This run uses the IHP SG13G2 PDK with a modified .lib file. The gates' delay, capacitance and power values were changed, so the results differ from those of the original IHP SG13G2. The other PDK files (.lef, .gds, wire RC) are unchanged.

==> src/rtl/bpg_pkg.sv <==
// Constants shared by the pattern loader and the output controller.
package bpg_pkg;

  typedef enum logic [1:0] {
    ST_IDLE  = 2'd0,
    ST_VAR   = 2'd1,
    ST_PRIME = 2'd2,
    ST_RUN   = 2'd3
  } oc_state_t;

  localparam int HALF_WORDS = 4096;
  localparam logic [12:0] BASE0 = 13'd0;
  localparam logic [12:0] BASE1 = 13'd4096;

  localparam int VAR_DIV_HI = 31;
  localparam int VAR_DIV_LO = 16;
  localparam int VAR_REP_HI = 15;
  localparam int VAR_REP_LO = 0;

  function automatic logic [15:0] var_div(input logic [31:0] v);
    return v[VAR_DIV_HI:VAR_DIV_LO];
  endfunction

  function automatic logic [15:0] var_rep(input logic [31:0] v);
    return v[VAR_REP_HI:VAR_REP_LO];
  endfunction

  function automatic logic [12:0] half_base(input logic half);
    return half ? BASE1 : BASE0;
  endfunction

endpackage

==> src/rtl/rate_divider.sv <==
// Word hold counter: counts 0..div while enabled; first/last flag the
// cycle a word is loaded and the cycle its hold ends.
module rate_divider (
  input  logic        clk,
  input  logic        reset,
  input  logic        clr,
  input  logic        en,
  input  logic [15:0] div,
  output logic        first,
  output logic        last
);

  logic [15:0] hold_cnt_q;
  logic [15:0] hold_cnt_d;

  assign first = (hold_cnt_q == 16'd0);
  assign last  = (hold_cnt_q == div);

  // next hold count
  always_comb begin
    hold_cnt_d = hold_cnt_q;
    if (clr) begin
      hold_cnt_d = 16'd0;
    end else if (en) begin
      if (last) begin
        hold_cnt_d = 16'd0;
      end else begin
        hold_cnt_d = hold_cnt_q + 16'd1;
      end
    end else begin
      hold_cnt_d = hold_cnt_q;
    end
  end

  // hold count register
  always_ff @(posedge clk) begin
    if (!reset) begin
      hold_cnt_q <= 16'd0;
    end else begin
      hold_cnt_q <= hold_cnt_d;
    end
  end

endmodule

==> src/rtl/output_control.sv <==
// Plays the active half of the pattern RAM at a programmable rate and
// swaps halves at pass boundaries once the loader has filled the other one.
module output_control
  import bpg_pkg::*;
#(
  parameter int DEPTH_LOG2 = 12,
  parameter int DW         = 16
) (
  input  logic                  clk,
  input  logic                  reset,
  input  logic                  enable,
  input  logic                  load_complete,
  output logic                  active_buffer,
  output logic [DEPTH_LOG2:0]   raddr,
  input  logic [DW-1:0]         rdata,
  output logic [3:0]            vaddr,
  input  logic [31:0]           vdata,
  output logic [DW-1:0]         dout,
  output logic                  strobe,
  output logic                  busy,
  output logic                  done
);

  localparam int AW = DEPTH_LOG2 + 1;
  localparam logic [DEPTH_LOG2-1:0] OFF_ONE  = {{(DEPTH_LOG2-1){1'b0}}, 1'b1};
  localparam logic [DEPTH_LOG2-1:0] OFF_LAST = DEPTH_LOG2'(HALF_WORDS - 1);

  oc_state_t             state_q, state_d;
  logic                  ab_q, ab_d;
  logic [AW-1:0]         raddr_q, raddr_d;
  logic [DW-1:0]         dout_q, dout_d;
  logic                  strobe_q, strobe_d;
  logic                  busy_q, busy_d;
  logic                  done_q, done_d;
  logic                  pending_q, pending_d;
  logic                  lc_prev_q, lc_prev_d;
  logic [15:0]           div_q, div_d;
  logic [15:0]           rep_q, rep_d;
  logic [15:0]           pass_cnt_q, pass_cnt_d;
  logic [DEPTH_LOG2-1:0] out_off_q, out_off_d;
  logic                  word_valid_q, word_valid_d;

  logic lc_rise_s;
  logic consume_s;
  logic do_load_s;
  logic div_first_s;
  logic div_last_s;

  rate_divider u_rate_divider (
    .clk   (clk),
    .reset (reset),
    .clr   (state_q != ST_RUN),
    .en    (1'b1),
    .div   (div_q),
    .first (div_first_s),
    .last  (div_last_s)
  );

  assign lc_rise_s = load_complete & ~lc_prev_q;

  // next-state and output decode for playback
  always_comb begin
    state_d      = state_q;
    ab_d         = ab_q;
    raddr_d      = raddr_q;
    dout_d       = dout_q;
    strobe_d     = 1'b0;
    done_d       = 1'b0;
    div_d        = div_q;
    rep_d        = rep_q;
    pass_cnt_d   = pass_cnt_q;
    out_off_d    = out_off_q;
    word_valid_d = word_valid_q;
    consume_s    = 1'b0;
    do_load_s    = 1'b0;

    case (state_q)
      ST_IDLE: begin
        dout_d = {DW{1'b0}};
        if (enable && pending_q) begin
          ab_d      = ~ab_q;
          consume_s = 1'b1;
          state_d   = ST_VAR;
        end else begin
          state_d = ST_IDLE;
        end
      end
      ST_VAR: begin
        div_d        = var_div(vdata);
        rep_d        = var_rep(vdata);
        pass_cnt_d   = 16'd0;
        raddr_d      = AW'(half_base(ab_q));
        out_off_d    = OFF_LAST;
        word_valid_d = 1'b0;
        state_d      = ST_PRIME;
      end
      ST_PRIME: begin
        raddr_d = {ab_q, OFF_ONE};
        state_d = ST_RUN;
      end
      ST_RUN: begin
        if (div_last_s) begin
          raddr_d = {ab_q, raddr_q[DEPTH_LOG2-1:0] + OFF_ONE};
        end else begin
          raddr_d = raddr_q;
        end
        // The hold of the last word of a pass ends here; decide what follows.
        if (div_first_s) begin
          if (word_valid_q && (out_off_q == OFF_LAST)) begin
            pass_cnt_d = pass_cnt_q + 16'd1;
            if (pending_q && enable) begin
              ab_d      = ~ab_q;
              consume_s = 1'b1;
              state_d   = ST_VAR;
            end else if ((rep_q != 16'd0) && ((pass_cnt_q + 16'd1) == rep_q)) begin
              done_d  = 1'b1;
              dout_d  = {DW{1'b0}};
              state_d = ST_IDLE;
            end else if (!enable) begin
              dout_d  = {DW{1'b0}};
              state_d = ST_IDLE;
            end else begin
              do_load_s = 1'b1;
            end
          end else begin
            do_load_s = 1'b1;
          end
        end else begin
          do_load_s = 1'b0;
        end
        if (do_load_s) begin
          dout_d       = rdata;
          strobe_d     = 1'b1;
          out_off_d    = out_off_q + OFF_ONE;
          word_valid_d = 1'b1;
        end else begin
          out_off_d = out_off_d;
        end
      end
      default: begin
        state_d = ST_IDLE;
      end
    endcase

    if (lc_rise_s) begin
      pending_d = 1'b1;
    end else if (consume_s) begin
      pending_d = 1'b0;
    end else begin
      pending_d = pending_q;
    end
    lc_prev_d = load_complete;
    busy_d    = (state_d != ST_IDLE);
  end

  // playback state and registered outputs
  always_ff @(posedge clk) begin
    if (!reset) begin
      state_q      <= ST_IDLE;
      ab_q         <= 1'b0;
      raddr_q      <= {AW{1'b0}};
      dout_q       <= {DW{1'b0}};
      strobe_q     <= 1'b0;
      busy_q       <= 1'b0;
      done_q       <= 1'b0;
      pending_q    <= 1'b0;
      lc_prev_q    <= 1'b0;
      div_q        <= 16'd0;
      rep_q        <= 16'd0;
      pass_cnt_q   <= 16'd0;
      out_off_q    <= {DEPTH_LOG2{1'b0}};
      word_valid_q <= 1'b0;
    end else begin
      state_q      <= state_d;
      ab_q         <= ab_d;
      raddr_q      <= raddr_d;
      dout_q       <= dout_d;
      strobe_q     <= strobe_d;
      busy_q       <= busy_d;
      done_q       <= done_d;
      pending_q    <= pending_d;
      lc_prev_q    <= lc_prev_d;
      div_q        <= div_d;
      rep_q        <= rep_d;
      pass_cnt_q   <= pass_cnt_d;
      out_off_q    <= out_off_d;
      word_valid_q <= word_valid_d;
    end
  end

  assign active_buffer = ab_q;
  assign raddr         = raddr_q;
  assign vaddr         = {3'b000, ab_q};
  assign dout          = dout_q;
  assign strobe        = strobe_q;
  assign busy          = busy_q;
  assign done          = done_q;

endmodule

==> config.mk <==
export PLATFORM = ihp-sg13g2
export DESIGN_NAME = output_control
export DESIGN_NICKNAME = d
export VERILOG_FILES = /design/src/rtl/bpg_pkg.sv /design/src/rtl/rate_divider.sv /design/src/rtl/output_control.sv
export SDC_FILE = /design/constraint.sdc
export NUM_CORES = 1
export LEC_CHECK = 0
export BUFFER_PORTS_ARGS = -buffer_cell sg13g2_buf_2
export CAP_MARGIN = 15
export CORE_MARGIN = 20
export CORE_UTILIZATION = 53
export DETAILED_ROUTE_END_ITERATION = 6
export GPL_TIMING_DRIVEN = 0
export LIB_FILES = /design/modified/sg13g2_stdcell_typ_1p20V_25C.lib
export PLACE_DENSITY = 0.89
export SLEW_MARGIN = 20
export SYNTH_ARGS = -nofsm -noshare
export SYNTH_HDL_FRONTEND = slang
export SYNTH_SLANG_ARGS = --single-unit
==> constraint.sdc <==
create_clock -name clk -period 2.9 [get_ports clk]
set_clock_uncertainty 0.05 [all_clocks]
set_input_delay 0.29 -clock clk [delete_from_list [all_inputs] [get_ports clk]]
set_output_delay 0.29 -clock clk [all_outputs]
set_load 0.1 [all_outputs]
==> ihp-sg13g2_excerpts/config.mk <==
# Some lines of ihp-sg13g2/config.mk
# The design's config.mk overrides what is set with ?=.
export DONT_USE_CELLS += \
sg13g2_lgcp_1 \
sg13g2_sighold \
sg13g2_slgcp_1 \
sg13g2_dfrbp_2
export MIN_ROUTING_LAYER    ?= Metal2
export MAX_ROUTING_LAYER    ?= Metal5
==> ihp-sg13g2_excerpts/tech.lef <==
# Some lines of ihp-sg13g2/lef/sg13g2_tech.lef
LAYER Metal2
  TYPE ROUTING ;
  DIRECTION VERTICAL ;
  PITCH 0.48 ;
  WIDTH 0.20 ;
END Metal2
LAYER Metal3
  TYPE ROUTING ;
  DIRECTION HORIZONTAL ;
  PITCH 0.42 ;
  WIDTH 0.20 ;
END Metal3
LAYER Metal4
  TYPE ROUTING ;
  DIRECTION VERTICAL ;
  PITCH 0.48 ;
  WIDTH 0.20 ;
END Metal4
LAYER Metal5
  TYPE ROUTING ;
  DIRECTION HORIZONTAL ;
  PITCH 0.42 ;
  WIDTH 0.20 ;
END Metal5
# Some lines of ihp-sg13g2/lef/sg13g2_stdcell.lef
SITE CoreSite
  CLASS CORE ;
  SIZE 0.48 BY 3.78 ;
END CoreSite
==> ihp-sg13g2_excerpts/setRC.tcl <==
# Some lines of ihp-sg13g2/setRC.tcl
# Resistance in kohm and capacitance in pF, per um of wire. Final timing uses extracted values instead.
set_layer_rc -layer Metal2 -resistance 2.53519E-03 -capacitance 1.69121E-04
set_layer_rc -layer Metal3 -resistance 1.54329E-03 -capacitance 1.82832E-04
set_layer_rc -layer Metal4 -resistance 6.31424E-04 -capacitance 1.66454E-04
set_layer_rc -layer Metal5 -resistance 6.84051E-04 -capacitance 8.57431E-05
set_wire_rc -signal -resistance 2.07259E-03 -capacitance 1.73072E-04
set_wire_rc -clock -resistance 2.48603E-03 -capacitance 1.44812E-04
==> ihp-sg13g2_excerpts/modified/cells.lib <==
/* modified .lib (not the original values) */
/* An excerpt, not the whole library; the values are the modified ones that the flow read. Cells:
   for some kinds of gate, the type with the most total area after synthesis of run 1. It also
   covers part of the worst setup path after synthesis of run 1. Delay tables are given for some
   arcs of that path, cut to the rows and columns near its slews and loads. Where several tables fit
   an arc's edges, the slowest sets its delay; tables that set no delay on this path are left out.
   The other tables are samples, cut to their first index points. Everything else is left out. */
/* /design/modified/sg13g2_stdcell_typ_1p20V_25C.lib (modified) */
library (sg13g2_stdcell_typ_1p20V_25C) {
  delay_model : table_lookup;
  capacitive_load_unit (1,pf);
  leakage_power_unit : "1pW";
  time_unit : "1ns";
  voltage_unit : "1V";
  nom_voltage : 1.2;
  power_lut_template (POWER_7x7ds1) {
    variable_1 : input_transition_time;
    variable_2 : total_output_net_capacitance;
  }
  lu_table_template (TIMING_DELAY_7x7ds1) {
    variable_1 : input_net_transition;
    variable_2 : total_output_net_capacitance;
  }
  power_lut_template (passive_POWER_7x1ds1) {
    variable_1 : input_transition_time;
  }
  cell (sg13g2_a21oi_1) {
    area : 9.072;
    cell_leakage_power : 144.241;
    pin (Y) {
      direction : "output";
      function : "!((A1*A2)+B1)";
      internal_power () {
        related_pin : "B1";
        rise_power (POWER_7x7ds1) {
          index_1 ("0.0186, 0.0966");
          index_2 ("0.001, 0.0234, 0.039");
          values ( \
            "0.00156539, 0.00187772, 0.00184891", \
            "0.0015239, 0.00170401, 0.00173753" \
          );
        }
      }
    }
    pin (A1) {
      direction : "input";
      capacitance : 0.00370712;
    }
    pin (A2) {
      direction : "input";
      capacitance : 0.00375087;
    }
    pin (B1) {
      direction : "input";
      capacitance : 0.0035403;
    }
  }
  cell (sg13g2_a221oi_1) {
    area : 14.5152;
    pin (Y) {
      direction : "output";
      function : "!((A1*A2)+(B1*B2)+C1)";
      timing () {
        related_pin : "B2";
        timing_sense : negative_unate;
        timing_type : combinational;
        when : "(A1 * !A2 * B1 * !C1)";
        cell_rise (TIMING_DELAY_7x7ds1) {
          index_1 ("0.0186, 0.0966");
          index_2 ("0.001, 0.0234");
          values ( \
            "0.103043, 0.294624", \
            "0.130816, 0.324086" \
          );
        }
      }
    }
    pin (A1) {
      direction : "input";
      capacitance : 0.00364886;
    }
    pin (A2) {
      direction : "input";
      capacitance : 0.00369304;
    }
    pin (B1) {
      direction : "input";
      capacitance : 0.00359717;
    }
    pin (B2) {
      direction : "input";
      capacitance : 0.00371533;
    }
    pin (C1) {
      direction : "input";
      capacitance : 0.00351276;
    }
  }
  cell (sg13g2_and2_1) {
    area : 9.072;
    cell_leakage_power : 121.097;
    pin (X) {
      direction : "output";
      function : "(A*B)";
      timing () {
        related_pin : "A";
        timing_sense : positive_unate;
        timing_type : combinational;
        cell_fall (TIMING_DELAY_7x7ds1) {
          index_1 ("0.0186, 0.0966");
          index_2 ("0.001, 0.0234");
          values ( \
            "0.0552529, 0.110052", \
            "0.0881388, 0.144304" \
          );
        }
      }
    }
    pin (A) {
      direction : "input";
      capacitance : 0.00249171;
    }
    pin (B) {
      direction : "input";
      capacitance : 0.0024854;
    }
  }
  cell (sg13g2_buf_1) {
    area : 7.2576;
    cell_leakage_power : 129.071;
    pin (X) {
      direction : "output";
      function : "A";
    }
    pin (A) {
      direction : "input";
      capacitance : 0.00278397;
    }
  }
  cell (sg13g2_buf_4) {
    area : 14.5152;
    pin (X) {
      direction : "output";
      function : "A";
      timing () {
        related_pin : "A";
        timing_sense : positive_unate;
        timing_type : combinational;
        cell_fall (TIMING_DELAY_7x7ds1) {
          index_1 ("0.174, 0.3294");
          index_2 ("0.001, 0.0936, 0.156");
          values ( \
            "0.180561, 0.27814, 0.329671", \
            "0.231484, 0.336087, 0.387795" \
          );
        }
      }
    }
    pin (A) {
      direction : "input";
      capacitance : 0.00455364;
    }
  }
  cell (sg13g2_dfrbpq_1) {
    area : 48.9888;
    cell_leakage_power : 530.937;
    pin (Q) {
      direction : "output";
      function : "IQ";
      timing () {
        related_pin : "CLK";
        timing_sense : non_unate;
        timing_type : rising_edge;
        cell_rise (TIMING_DELAY_7x7ds1) {
          index_1 ("0.0186, 0.0966");
          index_2 ("0.0234, 0.039, 0.0648");
          values ( \
            "0.332334, 0.397308, 0.505113", \
            "0.389553, 0.454701, 0.561969" \
          );
        }
      }
    }
    pin (CLK) {
      direction : "input";
      capacitance : 0.00301895;
      internal_power () {
        rise_power (passive_POWER_7x1ds1) {
          index_1 ("0.0186, 0.0966");
          values ( \
            "0.00983165, 0.00948784" \
          );
        }
      }
    }
    pin (D) {
      direction : "input";
      capacitance : 0.00154739;
    }
    pin (RESET_B) {
      direction : "input";
      capacitance : 0.00554446;
    }
    ff (IQ,IQN) {
      clear : "RESET_B'";
      clocked_on : "CLK";
      next_state : "D";
    }
  }
  cell (sg13g2_inv_1) {
    area : 5.4432;
    cell_leakage_power : 41.5821;
    pin (Y) {
      direction : "output";
      function : "!(A)";
      timing () {
        related_pin : "A";
        timing_sense : negative_unate;
        timing_type : combinational;
        cell_rise (TIMING_DELAY_7x7ds1) {
          index_1 ("0.0186, 0.0966");
          index_2 ("0.001, 0.0234, 0.039");
          values ( \
            "0.0347543, 0.143476, 0.216552", \
            "0.0673184, 0.215271, 0.291258" \
          );
        }
      }
    }
    pin (A) {
      direction : "input";
      capacitance : 0.00240866;
    }
  }
  cell (sg13g2_mux2_1) {
    area : 18.144;
    cell_leakage_power : 273.436;
    pin (X) {
      direction : "output";
      function : "(!S*A0)+(S*A1)";
      timing () {
        related_pin : "S";
        timing_sense : negative_unate;
        timing_type : combinational;
        when : "(A0 * !A1)";
        cell_fall (TIMING_DELAY_7x7ds1) {
          index_1 ("0.3294, 0.6408");
          index_2 ("0.001, 0.0234, 0.039");
          values ( \
            "0.320008, 0.414361, 0.466267", \
            "0.383836, 0.478223, 0.530265" \
          );
        }
      }
    }
    pin (A0) {
      direction : "input";
      capacitance : 0.00333666;
    }
    pin (A1) {
      direction : "input";
      capacitance : 0.00346153;
    }
    pin (S) {
      direction : "input";
      capacitance : 0.00606037;
    }
  }
  cell (sg13g2_nand2_1) {
    area : 7.2576;
    cell_leakage_power : 100.745;
    pin (Y) {
      direction : "output";
      function : "!(A*B)";
      internal_power () {
        related_pin : "B";
        rise_power (POWER_7x7ds1) {
          index_1 ("0.0186, 0.0966, 0.174");
          index_2 ("0.001, 0.0234");
          values ( \
            "0.0013427, 0.00144426", \
            "0.0012377, 0.00135056", \
            "0.00131778, 0.00130811" \
          );
        }
      }
    }
    pin (A) {
      direction : "input";
      capacitance : 0.00268391;
    }
    pin (B) {
      direction : "input";
      capacitance : 0.00276965;
    }
  }
  cell (sg13g2_nand4_1) {
    area : 10.8864;
    pin (Y) {
      direction : "output";
      function : "!(A*B*C*D)";
      timing () {
        related_pin : "C";
        timing_sense : negative_unate;
        timing_type : combinational;
        cell_fall (TIMING_DELAY_7x7ds1) {
          index_1 ("0.0966, 0.174, 0.3294");
          index_2 ("0.001, 0.0234");
          values ( \
            "0.196051, 0.536881", \
            "0.229567, 0.585628", \
            "0.279073, 0.673183" \
          );
        }
      }
    }
    pin (A) {
      direction : "input";
      capacitance : 0.00267006;
    }
    pin (B) {
      direction : "input";
      capacitance : 0.00279962;
    }
    pin (C) {
      direction : "input";
      capacitance : 0.00281704;
    }
    pin (D) {
      direction : "input";
      capacitance : 0.00278939;
    }
  }
  cell (sg13g2_nor2_1) {
    area : 7.2576;
    cell_leakage_power : 80.4358;
    pin (Y) {
      direction : "output";
      function : "!(A+B)";
    }
    pin (A) {
      direction : "input";
      capacitance : 0.00328393;
    }
    pin (B) {
      direction : "input";
      capacitance : 0.00315258;
    }
  }
  cell (sg13g2_nor4_2) {
    area : 21.7728;
    pin (Y) {
      direction : "output";
      function : "!(A+B+C+D)";
      timing () {
        related_pin : "A";
        timing_sense : negative_unate;
        timing_type : combinational;
        cell_rise (TIMING_DELAY_7x7ds1) {
          index_1 ("0.0186, 0.0966");
          index_2 ("0.001, 0.0468");
          values ( \
            "0.17459, 0.606199", \
            "0.214556, 0.647028" \
          );
        }
      }
    }
    pin (A) {
      direction : "input";
      capacitance : 0.00621959;
    }
    pin (B) {
      direction : "input";
      capacitance : 0.00617453;
    }
    pin (C) {
      direction : "input";
      capacitance : 0.00612582;
    }
    pin (D) {
      direction : "input";
      capacitance : 0.00597669;
    }
  }
  cell (sg13g2_o21ai_1) {
    area : 9.072;
    cell_leakage_power : 140.57;
    pin (Y) {
      direction : "output";
      function : "!((A1+A2)*B1)";
      timing () {
        related_pin : "A1";
        timing_sense : negative_unate;
        timing_type : combinational;
        cell_rise (TIMING_DELAY_7x7ds1) {
          index_1 ("0.0186, 0.0966, 0.174");
          index_2 ("0.001, 0.0234");
          values ( \
            "0.0721888, 0.241517", \
            "0.102976, 0.276515", \
            "0.122995, 0.306466" \
          );
        }
      }
    }
    pin (A1) {
      direction : "input";
      capacitance : 0.0034727;
    }
    pin (A2) {
      direction : "input";
      capacitance : 0.00344082;
    }
    pin (B1) {
      direction : "input";
      capacitance : 0.00330592;
    }
  }
  cell (sg13g2_or3_1) {
    area : 12.7008;
    cell_leakage_power : 112.169;
    pin (X) {
      direction : "output";
      function : "(A+B+C)";
      timing () {
        related_pin : "A";
        timing_sense : positive_unate;
        timing_type : combinational;
        cell_rise (TIMING_DELAY_7x7ds1) {
          index_1 ("0.0186, 0.0966");
          index_2 ("0.001, 0.0234");
          values ( \
            "0.0619741, 0.126909", \
            "0.101224, 0.166538" \
          );
        }
      }
    }
    pin (A) {
      direction : "input";
      capacitance : 0.00290554;
    }
    pin (B) {
      direction : "input";
      capacitance : 0.00283095;
    }
    pin (C) {
      direction : "input";
      capacitance : 0.00269145;
    }
  }
  cell (sg13g2_tiehi) {
    area : 7.2576;
    cell_leakage_power : 36.5816;
    pin (L_HI) {
      direction : "output";
      function : "1";
    }
  }
  cell (sg13g2_xor2_1) {
    area : 14.5152;
    cell_leakage_power : 114.587;
    pin (X) {
      direction : "output";
      function : "(A^B)";
      timing () {
        related_pin : "A";
        timing_sense : non_unate;
        timing_type : combinational;
        cell_rise (TIMING_DELAY_7x7ds1) {
          index_1 ("0.0186, 0.0966");
          index_2 ("0.001, 0.0234, 0.039");
          values ( \
            "0.0974855, 0.316507, 0.466515", \
            "0.144984, 0.371453, 0.521949" \
          );
        }
      }
    }
    pin (A) {
      direction : "input";
      capacitance : 0.0063198;
    }
    pin (B) {
      direction : "input";
      capacitance : 0.00564917;
    }
  }
}
The following results are with the modified .lib, not the original.
### Use of the excerpt's cells after synthesis of run 1

Instances and area:

| cell type | number | area (um^2) |
|---|---|---|
| dfrbpq_1 | 114 | 5584.7 |
| nand2_1 | 105 | 762.0 |
| a21oi_1 | 69 | 626.0 |
| nor2_1 | 63 | 457.2 |
| xor2_1 | 31 | 450.0 |
| o21ai_1 | 43 | 390.1 |
| buf_1 | 45 | 326.6 |
| and2_1 | 27 | 244.9 |
| a221oi_1 | 16 | 232.2 |
| nand4_1 | 18 | 196.0 |
| inv_1 | 29 | 157.9 |
| nor4_2 | 6 | 130.6 |
| mux2_1 | 7 | 127.0 |
| or3_1 | 6 | 76.2 |
| buf_4 | 4 | 58.1 |
| tiehi | 1 | 7.3 |
| types not in the excerpt (19) | 145 | 1661.7 |
| total | 729 | 11488.4 |

### Cell delays on the worst setup path before layout of run 1

No wires, ideal clock.

| start of the path | value |
|---|---|
| path kind | reg-to-reg |
| launch clock arrival | 0.0000 ns |

Arc by arc:

| cell type | arc | transitions | input slew (ns) | fanout | load (pF) | arc delay (ns) | arrival at the output (ns) |
|---|---|---|---|---|---|---|---|
| dfrbpq_1 | CLK to Q | rise to rise | 0.0000 | 6 | 0.0247 | 0.3241 | 0.3241 |
| nand4_1 | C to Y | rise to fall | 0.1624 | 1 | 0.0044 | 0.2776 | 0.6017 |
| buf_4 | A to X | fall to fall | 0.1867 | 10 | 0.0400 | 0.2261 | 0.8278 |
| nor4_2 | A to Y | fall to rise | 0.0729 | 5 | 0.0218 | 0.3989 | 1.2267 |
| mux2_1 | S to X | rise to fall | 0.4061 | 3 | 0.0110 | 0.3777 | 1.6043 |
| a221oi_1 | B2 to Y | fall to rise | 0.0862 | 2 | 0.0054 | 0.1651 | 1.7694 |
| nand3_1 | C to Y | rise to fall | 0.1335 | 1 | 0.0028 | 0.1914 | 1.9608 |
| buf_1 | A to X | fall to fall | 0.1517 | 2 | 0.0059 | 0.1629 | 2.1237 |
| buf_2 | A to X | fall to fall | 0.0480 | 10 | 0.0267 | 0.1589 | 2.2826 |
| and2_1 | A to X | fall to fall | 0.0777 | 1 | 0.0032 | 0.0856 | 2.3681 |
| buf_2 | A to X | fall to fall | 0.0239 | 10 | 0.0364 | 0.1611 | 2.5293 |
| a221oi_1 | A2 to Y | fall to rise | 0.0972 | 1 | 0.0015 | 0.1477 | 2.6770 |

| end of the path | value |
|---|---|
| data arrival time | 2.6770 ns |
| data required time | 2.6398 ns |
| slack | -0.0372 ns |

The following results are with the modified .lib, not the original.
==> run summary, run 1 <==
The run finished, with violations left. The checks that failed: fanout limit, setup timing. Synthesis inferred 114 register bits. The post-synthesis instance area came out at 0.01149 mm^2. The wire length of the first global-routing pass is 55.61 mm. The cell internal power dissipation came out at 3176 uW. The initial utilization of the core area, before any placement, comes to 0.5445. After floorplanning, the core was divided into 38 placement rows. For this run, the number of Yosys warnings is 1.

Synthesis instantiated 35 different standard cells from the library. The classification of the worst setup path is reg -> reg. The minimum clock period after layout came out at 3.819 ns. The max capacitance violation total is 0.

The die footprint came out at 0.03506 mm^2. The total power per unit cell area came out at 251.2 mW/mm^2. The post-route Metal2 wirelength came out at 18.61 mm.

The switching power as a share of total power came out at 0.2539. The number of standard cells after synthesis is 729. The weighted congestion reported at the end of routability-driven placement came out at 0.4962. The worst reg-to-reg path cell count is 12. Leaving out fill and tap cells, the most frequent cell in the layout is sg13g2_buf_1. The share of total power dissipated in sequential elements is 0.460. The vias after detailed routing came out at 8,408. Following the worst setup path forward leads to its endpoint at dout[7]. The final count of hold timing violations came out at 0. In the layout the commonest cells are sg13g2_buf_1 (153), sg13g2_buf_2 (115), sg13g2_tiehi (114), sg13g2_nand2_1 (101), sg13g2_dfrbpq_1 (93). The antenna cell count came out at 0. The final clock period utilization by the worst path came out at 1.317. The worst setup path is captured at a register.

Wires add up to 43.72 mm. The post-synthesis xor/xnor area fraction came out at 0.06696. The clock latency at the later pin of the worst-skew pair came out at 0.63 ns. The net switching power is 1081 uW.

For this run, the top clock speed supported by timing is 261.8 MHz. The number of routed nets with antenna violations is 0. The area fraction in and, or, nand and nor cells after synthesis is 0.2593. The slew at the pin closest to its max-slew limit came out at 0.4986 ns.

In the global route stage, overall resource usage came out at 0.1404. The data arrival time of the critical path is 4.19 ns. The number of DRC violations after detailed routing is 0. The overall die height came out at 187.2 um.

Summed over all layers, the global routing overflow is 0. The synthesized area divided by synthesized cell count is 15.76 um^2. In this run, CTS created clock tree buffers numbering 49. The number of max-slew violations in the final report was 0. In this run the worst hold path is classified as in -> reg. The number of DRC markers after the initial detailed-route iteration is 1,190. Setup repair after global routing could not meet its margin everywhere. The leakage power of the design is 0.3797 uW.

The number of nets at the end of the flow came out at 1,213. The combinational family with the most area after synthesis is simple AND/OR/NAND/NOR gates. CTS built an H-tree with a depth of 5. The initial antenna violation count came to 0. The via count of the first global-routing pass is 7,288.

Tracing the worst setup path back leads to its startpoint at pass_cnt_q[0]. The number of max-fanout violations in the final report is 1. The root buffer cell is sg13g2_buf_8. Dividing the detail-routed wire length by the instance count gives 37.27 um. The region available for standard cell placement spans 0.02110 mm^2.

The share of cells above drive strength 1 is 0.2012. After filler insertion, the fill cell instance count of the layout stands at 678. The maximum vdd ir drop came out at 0.005191 V. The worst-case register-to-register setup slack came out at -0.92 ns. The clock share of power is 0.465. The smallest hold slack is 0.1117 ns. The total half-perimeter wirelength after legalization and detailed placement came out at 19.04 mm.

Of the synthesized area, sequential elements account for 0.4861. The pin count of the biggest net entering global routing came out at 17. In this run the critical register-to-register path is captured at dout[7].

The largest fanout of any net on the critical path is 8. The top-level I/O count is 89. Using the TritonRoute via totals, the vias-per-cell ratio works out to 7.168. OpenSTA, run right after detailed placement, puts the worst setup slack at -1.191 ns.

The maximum number of buffers from clock root to sink is 3. The area added between synthesis and finish came out at 47.50%. The routed length on Metal4 came out at 9.760 mm. The post-synthesis mux area share is 0.01106. The share of the synthesized area in compound gates (AO/OA/AOI/OAI) came out at 0.1183. The number of sinks handled by clock tree synthesis is 114. The accumulated negative setup slack came out at -30.20 ns. The share of total power in combinational logic is 0.075. TritonCTS built the clock tree.

The post-layout worst setup margin is -0.9195 ns. The port buffer count came out at 85. The data required time at the worst endpoint came out at 3.27 ns.

The number of tap instances is 0. Setup violations remaining at the end of the flow were counted as 60. The tightest slew margin relative to the limit is 0.8012. In the detailed route, the total length drawn on Metal3 is 15.02 mm. The die outline width came out at 187.2 um. The clock-pin slew on the worst setup and hold paths came out at 0.04 ns.

The critical path launch point type is a register. The startpoint identified for the worst register-to-register timing path is pass_cnt_q[0]. The iteration count of the initial detailed-routing pass is 5.
[how the worst min path moves through the flow]
| stage | start | end | slack (ns) | depth (start not counted) |
|---|---|---|---|---|
| 5_1_grt | reset | pass_cnt_q[12] | 0.08 | 4 |
| 3_3_place_gp | dout[13] | dout[13] | 0.38 | 2 |
| 6_report | reset | pass_cnt_q[12] | 0.11 | 4 |
| 3_5_place_dp | dout[11] | dout[11] | 0.39 | 2 |
| 4_1_cts | reset | pass_cnt_q[12] | 0.03 | 4 |
| 2_1_floorplan | load_complete | lc_prev_q | 0.34 | 1 |
[cell families after synthesis]
group / after synthesis
and+or+nand+nor: 331
other: 2
DFF: 114
xor gates and xnor gates: 53
AOI/OAI and AO/OA: 138
buffers and inverters: 84
muxes: 7
[final cells by class]
cell class | count | area, um^2 | share of cell area
Timing Repair Buffer | 272 | 2856 | 0.1685
Buffer | 49 | 448.2 | 0.02645
Multi-Input combinational cell | 529 | 5378 | 0.3173
Sequential cell | 114 | 5623 | 0.3318
Tie cell | 117 | 849.1 | 0.05011
Clock buffer | 63 | 1631 | 0.09625
Inverter | 29 | 161.5 | 0.009529
[repair_timing]
action,in CTS,in global routing
endpoints found under the hold margin,52,0
gates resized for setup,45,44
gates cloned,0,0
hold buffers,50,0
pin swaps,33,49
setup buffers,45,58
setup endpoints to repair,66,91
[power groups by stage]
stage | sequential, uW | clock (uW) | combinational (uW)
final | 1960 | 1980 | 321
after global routing | 1960 | 2040 | 334
after CTS | 1950 | 1900 | 255
after detailed placement | 1970 | 0 | 212
after global placement | 1970 | 0 | 196
after floorplan | 1980 | 0 | 128
[state kept, by name, summed over array words and instances (netlist names), 2 cells and up]
register and cells:
div_q 16, rep_q 16, pass_cnt_q 16, dout 16, u_rate_divider.hold_cnt_q 16, out_off_q 12, state_q 2, raddr 13
[worst max-delay path: stages, from the launching register on]
cell and delay (ns):
sg13g2_dfrbpq_2 0.31, sg13g2_buf_1 0.27, sg13g2_nand3_1 0.32, sg13g2_buf_2 0.25
sg13g2_xnor2_1 0.18, sg13g2_nand3_1 0.34, sg13g2_nor4_2 0.41, sg13g2_buf_1 0.26
sg13g2_nand3_1 0.40, sg13g2_a22oi_1 0.34, sg13g2_buf_8 0.24, sg13g2_buf_16 0.13
sg13g2_o21ai_1 0.10
[layer usage]
| metal | GRT usage | share of wire |
|---|---|---|
| Metal5 | 0 | 0.0076 |
| Metal3 | 0.1738 | 0.34 |
| Metal2 | 0.3679 | 0.43 |
| Metal4 | 0.04972 | 0.22 |
[cells in the mapped netlist]
library cell	instances	area, um^2
sg13g2_xnor2_1	22	319.3
sg13g2_nor4_1	18	196.0
sg13g2_nor4_2	6	130.6
sg13g2_inv_1	29	157.9
sg13g2_dfrbpq_1	114	5585
sg13g2_buf_8	4	94.35
sg13g2_tielo	1	7.258
sg13g2_nor3_2	2	32.66
sg13g2_nand2b_2	1	14.52
sg13g2_a22oi_1	9	97.64
sg13g2_a21oi_1	69	626.0
sg13g2_xor2_1	31	450.0
sg13g2_nand3_1	37	335.7
sg13g2_or2_1	3	27.22
sg13g2_nor2b_1	9	81.65
sg13g2_nor2_2	1	10.89
sg13g2_and2_1	27	244.9
sg13g2_a21o_1	1	12.70
sg13g2_or3_1	6	76.20
sg13g2_buf_4	4	58.06
sg13g2_and3_1	5	63.50
sg13g2_nand4_1	18	196.0
sg13g2_o21ai_1	43	390.1
sg13g2_tiehi	1	7.258
sg13g2_nor2_1	63	457.2
sg13g2_nand3b_1	11	139.7
sg13g2_or3_2	2	29.03
sg13g2_buf_2	2	18.14
sg13g2_and4_1	5	72.58
sg13g2_mux2_1	7	127.0
sg13g2_nor3_1	5	45.36
sg13g2_buf_1	45	326.6
sg13g2_nand2b_1	7	63.50
sg13g2_nand2_1	105	762.0
sg13g2_a221oi_1	16	232.2
[through the flow]
step                      instance area [um^2]  cells  total power [uW]    util
after floorplan                          12350    844              2111       -
after global placement                   13120    929              2169  0.6217
after detailed placement                 13370    964              2186  0.6337
after CTS                                16370   1119              4109  0.7759
after global routing                     16950   1173              4335  0.8032
final                                    16950   1173              4258  0.8032
(Power assumes the default switching activity.)
==> inputs of run 2 (changes only) <==
--- a/config.mk
+++ b/config.mk
@@ -8,11 +8,11 @@
 export BUFFER_PORTS_ARGS = -buffer_cell sg13g2_buf_2
 export CAP_MARGIN = 15
 export CORE_MARGIN = 20
-export CORE_UTILIZATION = 53
+export CORE_UTILIZATION = 57
 export DETAILED_ROUTE_END_ITERATION = 6
 export GPL_TIMING_DRIVEN = 0
 export LIB_FILES = /design/modified/sg13g2_stdcell_typ_1p20V_25C.lib
-export PLACE_DENSITY = 0.89
+export PLACE_DENSITY = 0.91
 export SLEW_MARGIN = 20
 export SYNTH_ARGS = -nofsm -noshare
 export SYNTH_HDL_FRONTEND = slang
==> constraint.sdc (replaced) <==
create_clock -name clk -period 4.4 [get_ports clk]
set_clock_uncertainty 0.05 [all_clocks]
set_input_delay 0.44 -clock clk [delete_from_list [all_inputs] [get_ports clk]]
set_output_delay 0.44 -clock clk [all_outputs]
set_load 0.1 [all_outputs]
The following results are with the modified .lib, not the original.
==> run 2 against run 1 <==
Against the previous run:
- the flow finishes with violations (fanout limit)
- routed wire length is 30% lower
- largest power group is now sequential cells
- die area down 5.5%
- combinational power fell by 51%
- hold slack worse by 0.088 ns
- worst setup slack improved by 1.1 ns
- sequential share of layout area grew 3.6 points
- clock-buffer cell count unchanged
- core utilization decreased by 1.6 points
- critical path depth increased by 3
==> run summary, run 2 (same netlist as run 1, synthesis figures left out) <==
The start of the worst register-to-register path is pass_cnt_q[5]. By instance count, the cell type seen most on the critical path is sg13g2_buf_2. The number of sinks handled by clock tree synthesis came out at 114.

Summed over all nets, wire length on Metal4 after detailed routing comes to 3.511 mm. The footprint of the flip-flops and latches is 0.005585 mm^2. Of the total power, registers draw 0.475. Walking the worst path, the cells encountered are buf_8 > buf_1 > nand4_1 > buf_4 > nor4_2 > mux2_1 > a221oi_1 > nand3_1 > buf_2 > buf_2 > buf_2 > and2_1 > buf_2 > buf_2 > a221oi_1. For this run, global-route usage on Metal3 was measured as 0.1585. The analysis attributes to cell leakage a power of 0.3330 uW. In the final design database the tool counted 1,084 nets. Tracing the worst setup path back leads to its startpoint at pass_cnt_q[5].

The area added between synthesis and finish is 32.07%. The post-layout worst setup margin came out at 0.1362 ns. Metal2 is the most crowded layer. The data required time at the worst endpoint is 4.73 ns. The pin count of the biggest net entering global routing is 17. In this run the number of H-tree levels came out at 5. Counting the buffers created by CTS gives 49. The number of max-fanout violations in the final report came out at 1. Dividing the detail-routed wire length by the instance count gives 29.48 um. The switching power as a share of total power is 0.2353. In this run the horizontal extent of the chip is 182.0 um. The slew at the pin closest to its max-slew limit came out at 0.7360 ns. The post-route Metal2 wirelength came out at 16.06 mm.

The overall fraction of global-route tracks in use is 0.1243. In this run the power density over the cells is 178.6 mW/mm^2. The cell internal power dissipation is 2072 uW. The worst hold path belongs to the class in -> reg. The port buffer count came out at 85. The final count of hold timing violations was 0. The overall die height is 182.0 um. The clock-pin slew on the worst setup and hold paths is 0.04 ns. The share of cells above drive strength 1 is 0.1686. In this run the count of I/O pins placed on the die edge is 89. In the layout the commonest cells are sg13g2_dfrbpq_1 (114), sg13g2_tiehi (114), sg13g2_nand2_1 (105), sg13g2_buf_2 (105), sg13g2_buf_1 (86).

The via count of the first global-routing pass is 6,508. The clock latency at the later pin of the worst-skew pair is 0.63 ns. The total global routing overflow is 0. The maximum number of buffers from clock root to sink is 3. The clock share of power is 0.467. At the end of the flow the core is filled with cells to 0.7875. Along the worst path, the maximum fanout reaches 8. The critical path is of the reg -> reg type. For this run, global-route usage on Metal4 was measured as 0.02041. The total power is 2710 uW. TritonCTS built the clock tree.

For this run, the top clock speed supported by timing is 234.5 MHz. The total wire length after detailed routing came out at 30.78 mm. The number of tap instances came out at 0. Of the available clock period, the critical path in the final layout requires 0.9690.

For this block, the via count after detailed routing is 6,762. The antenna cell count came out at 0. The smallest hold slack came out at 0.02375 ns. The number of inserted filler cells in the final layout is 675. The maximum single-stage delay on the critical path came out at 0.42 ns. Detailed routing placed a total of 11.16 mm of wire on Metal3. Across the run, the number of max-cap violations was 0.

The start point of the worst hold path is rdata[5]. The multi-input combinational cell area is 0.005236 mm^2. Data on the critical path arrives at its endpoint at 4.60 ns. The number of routed nets with antenna violations is 0. The number of max-slew violations in the final report came out at 0. For this run, global-route usage on Metal2 was measured as 0.3433. IR analysis of the VDD net gives a maximum drop of 0.002282 V. The final-report setup violation count came out at 0. The net switching power came out at 637.8 uW. For this block, the initial DRC count from the detailed router was 693.

The initial antenna violation count is 0. The worst setup path is launched from a register. Summed over all failing endpoints, the final setup total negative slack is 0 ns. Among all stages on the critical path, the largest delay is contributed by sg13g2_nand4_1. The final reports fail on fanout limit. The tightest slew margin relative to the limit came out at 0.7065. The wire length of the first global-routing pass is 46.99 mm. The minimum clock period after layout came out at 4.264 ns. The total half-perimeter wirelength after legalization and detailed placement is 18.63 mm. The number of placement rows came out at 36. The share of total power dissipated in combinational logic is 0.058. The initial cell density of the core is 0.5962. The detail-routed via count per cell came out at 6.477.

The region available for standard cell placement spans 0.01927 mm^2. The worst setup path is captured at a register. The worst-case setup slack after placement came out at 0.05851 ns. The weighted congestion reported at the end of routability-driven placement is 0.5042. The number of DRC violations after detailed routing came out at 0. The die footprint came out at 0.03311 mm^2. The flow ran to the end, but the final reports show violations.

The iteration count of the initial detailed-routing pass is 5. The root buffer cell is sg13g2_buf_8.
run 2: final cells by class:
class,count,area share
multi-input combinational,529,0.3451
buffer,55,0.03288
inverter,29,0.01040
clock buffer,63,0.1075
timing repair buffer,137,0.08012
tie,117,0.05596
sequential,114,0.3681
run 2: power groups by stage:
stage	clock [uW]	sequential, uW	combinational (uW)
after floorplan	0	1310	84.2
after global placement	0	1300	130
after detailed placement	0	1300	139
after CTS	1260	1290	148
final	1270	1290	157
after global routing	1320	1290	171
run 2: critical path: cells and delay by family, from the launching register on:
kind	cells	cell delay [ns]
buf+inv	8	1.54
simple gates	4	1.33
compound gates	2	0.43
mux	1	0.38
flops	1	0.30
run 2: routing by layer:
metal / part of all wire / vias to the layer above
Metal5: 0.0017 / -
Metal4: 0.11 / 12
Metal3: 0.36 / 514
Metal2: 0.52 / 3145
Metal1: - / 3091
run 2: metrics by stage:
stage | cell area, um^2 | instances
after global routing | 15170 | 1044
after floorplan | 12320 | 844
final | 15170 | 1044
after global placement | 13090 | 929
after detailed placement | 13350 | 964
after CTS | 15070 | 1036
run 2: final timing paths:
path         slack (ns)            end  depth (start not counted)
max reg2reg        0.14  out_off_q[10]                         15
max                0.14  out_off_q[10]                         15
min                0.02        dout[5]                          3
min reg2reg        0.40        dout[4]                          2
run 2: repair_timing:
item / in CTS / in global routing
setup buffers: 7 / 4
hold buffers: 2 / 4
pin swaps: 4 / 4
setup endpoints to repair: 8 / 13
gates resized for setup: 1 / 6
hold endpoints to repair: 2 / 4
==> inputs of run 3 (changes only) <==
--- a/config.mk
+++ b/config.mk
@@ -7,13 +7,12 @@
 export LEC_CHECK = 0
 export BUFFER_PORTS_ARGS = -buffer_cell sg13g2_buf_2
 export CAP_MARGIN = 15
-export CORE_MARGIN = 20
+export CORE_MARGIN = 22
 export CORE_UTILIZATION = 57
 export DETAILED_ROUTE_END_ITERATION = 6
 export GPL_TIMING_DRIVEN = 0
 export LIB_FILES = /design/modified/sg13g2_stdcell_typ_1p20V_25C.lib
 export PLACE_DENSITY = 0.91
-export SLEW_MARGIN = 20
 export SYNTH_ARGS = -nofsm -noshare
 export SYNTH_HDL_FRONTEND = slang
 export SYNTH_SLANG_ARGS = --single-unit
==> constraint.sdc (replaced) <==
create_clock -name clk -period 4.4 [get_ports clk]
set_clock_uncertainty 0.05 [all_clocks]
set_input_delay 0.44 -clock clk [delete_from_list [all_inputs] [get_ports clk]]
set_output_delay 0.44 -clock clk [all_outputs]
set_load 0.005 [all_outputs]
The following results are with the modified .lib, not the original.
==> run 3 against run 2 <==
Against the previous run:
- the flow finishes with violations (fanout limit, setup timing)
- total power decreased by 0.94%
- clock-buffer cell count unchanged
- core utilization decreased by 2.0 points
- register-to-register slack worse by 0.15 ns
- sequential share of layout area decreased by 0.053 points
- via count shrank 0.46%
- critical path depth grew 1
==> run summary, run 3 (same netlist as run 1, synthesis figures left out) <==
The run finished, with violations left. The checks that failed: fanout limit, setup timing. The number of max-slew violations in the final report is 0.

The clock-pin slew on the worst setup and hold paths came out at 0.05 ns. The minimum clock period after layout is 4.414 ns. The final core area utilization came out at 0.7673. The congestion estimate from routability-driven global placement came to 0.5087. The initial antenna violation count came out at 0.

Row generation in the floorplan step produced 37 rows. The maximum vdd ir drop is 0.005969 V. For hold timing, the worst endpoint is div_q[7]. The worst setup path is captured at a register. Timing would allow up to 226.5 MHz. The startpoint identified for the worst hold timing path is vdata[23]. Of the total power, registers draw 0.480. Summed over all layers, the global routing overflow is 0.

The final-report setup violation count came out at 1. The sequential cells in the finished layout cover a total of 0.005585 mm^2. The area added between synthesis and finish is 32.26%. For this run, the number of standard cells in the final layout without fillers is 1,045. The number of DRC markers after the initial detailed-route iteration is 587.

Across every metal layer, demand over resource in global routing totals 0.1107. Of the total power, the share spent switching nets is 0.2278. The tightest slew margin relative to the limit came out at 0.7143. The tree is rooted in a sg13g2_buf_8. The vias after detailed routing is 6,731. Dividing the detail-routed wire length by the instance count gives 28.22 um. The total power per unit cell area is 176.7 mW/mm^2. The instance area at placement came out at 0.01335 mm^2. The leakage power of the design came out at 0.3519 uW.

The die outline width came out at 186.0 um. Entering global routing, the biggest net connects 17 pins. The initial utilization of the core area, before any placement, comes to 0.5801. Measured in cells, the most critical reg-to-reg path has a length of 16. The worst register-to-register path has a setup slack of -0.01 ns. The number of cells traversed by the worst hold path came out at 3. The max capacitance violation total came out at 0. The clock share of power came out at 0.468. The number of tap instances came out at 0. The number of max-fanout violations in the final report was 1. The overall die height came out at 186.0 um. During I/O placement, the number of pins put on the boundary was 89. The cell internal power dissipation is 2073 uW. The via count of the first global-routing pass came out at 6,178. The critical path launch point type is a register. The worst-case setup slack after placement is 0.03289 ns. For the worst setup path, the data required time is 4.74 ns. The iteration count of the initial detailed-routing pass is 5. In the final design database the tool counted 1,085 nets. The multi-input combinational cell area came out at 0.005238 mm^2. The worst setup path is of the reg -> reg kind. For the pin with the worst max-slew slack, the measured transition is 0.7164 ns. The CTS buffer count is 49. The final count of hold timing violations is 0. The top cell types in the final layout, fill and taps aside, are sg13g2_dfrbpq_1 (114), sg13g2_tiehi (114), sg13g2_buf_2 (106), sg13g2_nand2_1 (105), sg13g2_buf_1 (85). The placed instance count is 964. The final clock period utilization by the worst path is 1.003. The clock net in this run drives a total of 114 sinks. The deepest level of the CTS H-tree is 5. The antenna cell count is 0.

The first global-routing pass estimated 43.20 mm of wire. The total wire length after detailed routing came out at 29.49 mm. The post-route cell area is 0.01520 mm^2.

For the worst-skew pair, the clock arrives at the later sink with an insertion delay of 0.62 ns. The tightest min-delay check is of the in -> reg type. The analysis attributes to net switching a power of 611.6 uW. For this run, design rule violations remaining after detail routing come to 0.

The worst register-to-register path ends at out_off_q[11]. The largest fanout of any net on the critical path came out at 8. The accumulated negative setup slack came out at -0.01409 ns. The detail-routed via count per cell came out at 6.441.

The post-layout worst setup margin came out at -0.01409 ns. The share of total power in combinational logic is 0.052. Port buffering added 85 buffers. Data arrives at the worst endpoint at 4.75 ns.

The total half-perimeter wirelength after legalization and detailed placement is 19.06 mm. The number of inserted filler cells in the final layout came out at 739. TritonCTS built the clock tree.

The share of cells above drive strength 1 is 0.1694. The maximum number of buffers from clock root to sink is 3. The placeable core area came out at 0.01980 mm^2. The start of the worst register-to-register path is pass_cnt_q[0].

The number of routed nets with antenna violations is 0. The die covers 0.03458 mm^2.
run 3: cell types whose count changed in the layout (fill, tap and decap cells not counted):
cell / previous run / this run
sg13g2_dlygate4sd3_1: 6 / 8
sg13g2_buf_1: 86 / 85
sg13g2_buf_2: 105 / 106
sg13g2_buf_4: 5 / 4
sg13g2_mux2_1: 6 / 5
sg13g2_mux2_2: 1 / 2
run 3: timing repair:
action,CTS,global route
pin swaps,2,3
setup buffers,2,8
hold buffers,3,5
hold endpoints to repair,3,5
setup endpoints to repair,12,17
gates resized for setup,3,4
run 3: cell type report:
cell class | instances | area share
Clock buffer | 63 | 0.1073
Timing Repair Buffer | 138 | 0.08131
Inverter | 29 | 0.01039
Multi-Input combinational cell | 529 | 0.3447
Buffer | 55 | 0.03284
Tie cell | 117 | 0.05588
Sequential cell | 114 | 0.3675
run 3: worst max-delay path by stage:
stage                                        from             to  depth (start not counted)  slack, ns
floorplan                           pass_cnt_q[2]   out_off_q[5]                         11       1.46
global placement    u_rate_divider.hold_cnt_q[11]  pass_cnt_q[6]                          8       0.93
detailed placement                  pass_cnt_q[0]   out_off_q[1]                         16       0.03
CTS                                 pass_cnt_q[0]   out_off_q[7]                         16       0.01
global route                        pass_cnt_q[0]  out_off_q[11]                         16      -0.11
finish                              pass_cnt_q[0]  out_off_q[11]                         16      -0.01
run 3: routing by layer:
layer	vias to the layer above	share of wire	routed length (um)	track usage
Metal5	-	0.0029	87	0
Metal4	17	0.11	3175	0.007954
Metal3	532	0.37	10770	0.1452
Metal2	3085	0.52	15460	0.3108
Metal1	3097	-	-	-
run 3: critical path: stages (launching register included):
cell             delay [ns]
sg13g2_dfrbpq_1        0.32
sg13g2_buf_8           0.15
sg13g2_buf_2           0.18
sg13g2_nand4_1         0.35
sg13g2_buf_4           0.23
sg13g2_buf_2           0.21
sg13g2_nor4_2          0.51
sg13g2_mux2_2          0.44
sg13g2_a221oi_1        0.20
sg13g2_nand3_1         0.29
sg13g2_buf_2           0.23
sg13g2_buf_2           0.15
sg13g2_buf_2           0.19
sg13g2_and2_1          0.11
sg13g2_buf_2           0.14
sg13g2_buf_2           0.21
sg13g2_a221oi_1        0.20
run 3: power groups by stage:
stage                     clock, uW  sequential (uW)  combinational, uW
final                          1260             1290                141
after global routing           1320             1290                154
after CTS                      1250             1290                129
after detailed placement          0             1300                122
after global placement            0             1300                112
after floorplan                   0             1300               77.4
run 3: stage by stage:
stage	hold WS [ns]	power (uW)
3_5_place_dp	0.3895	1423
2_1_floorplan	0.3740	1375
5_1_grt	0.001136	2758
4_1_cts	0.0002027	2667
6_report	0.02816	2685
3_3_place_gp	0.3795	1412
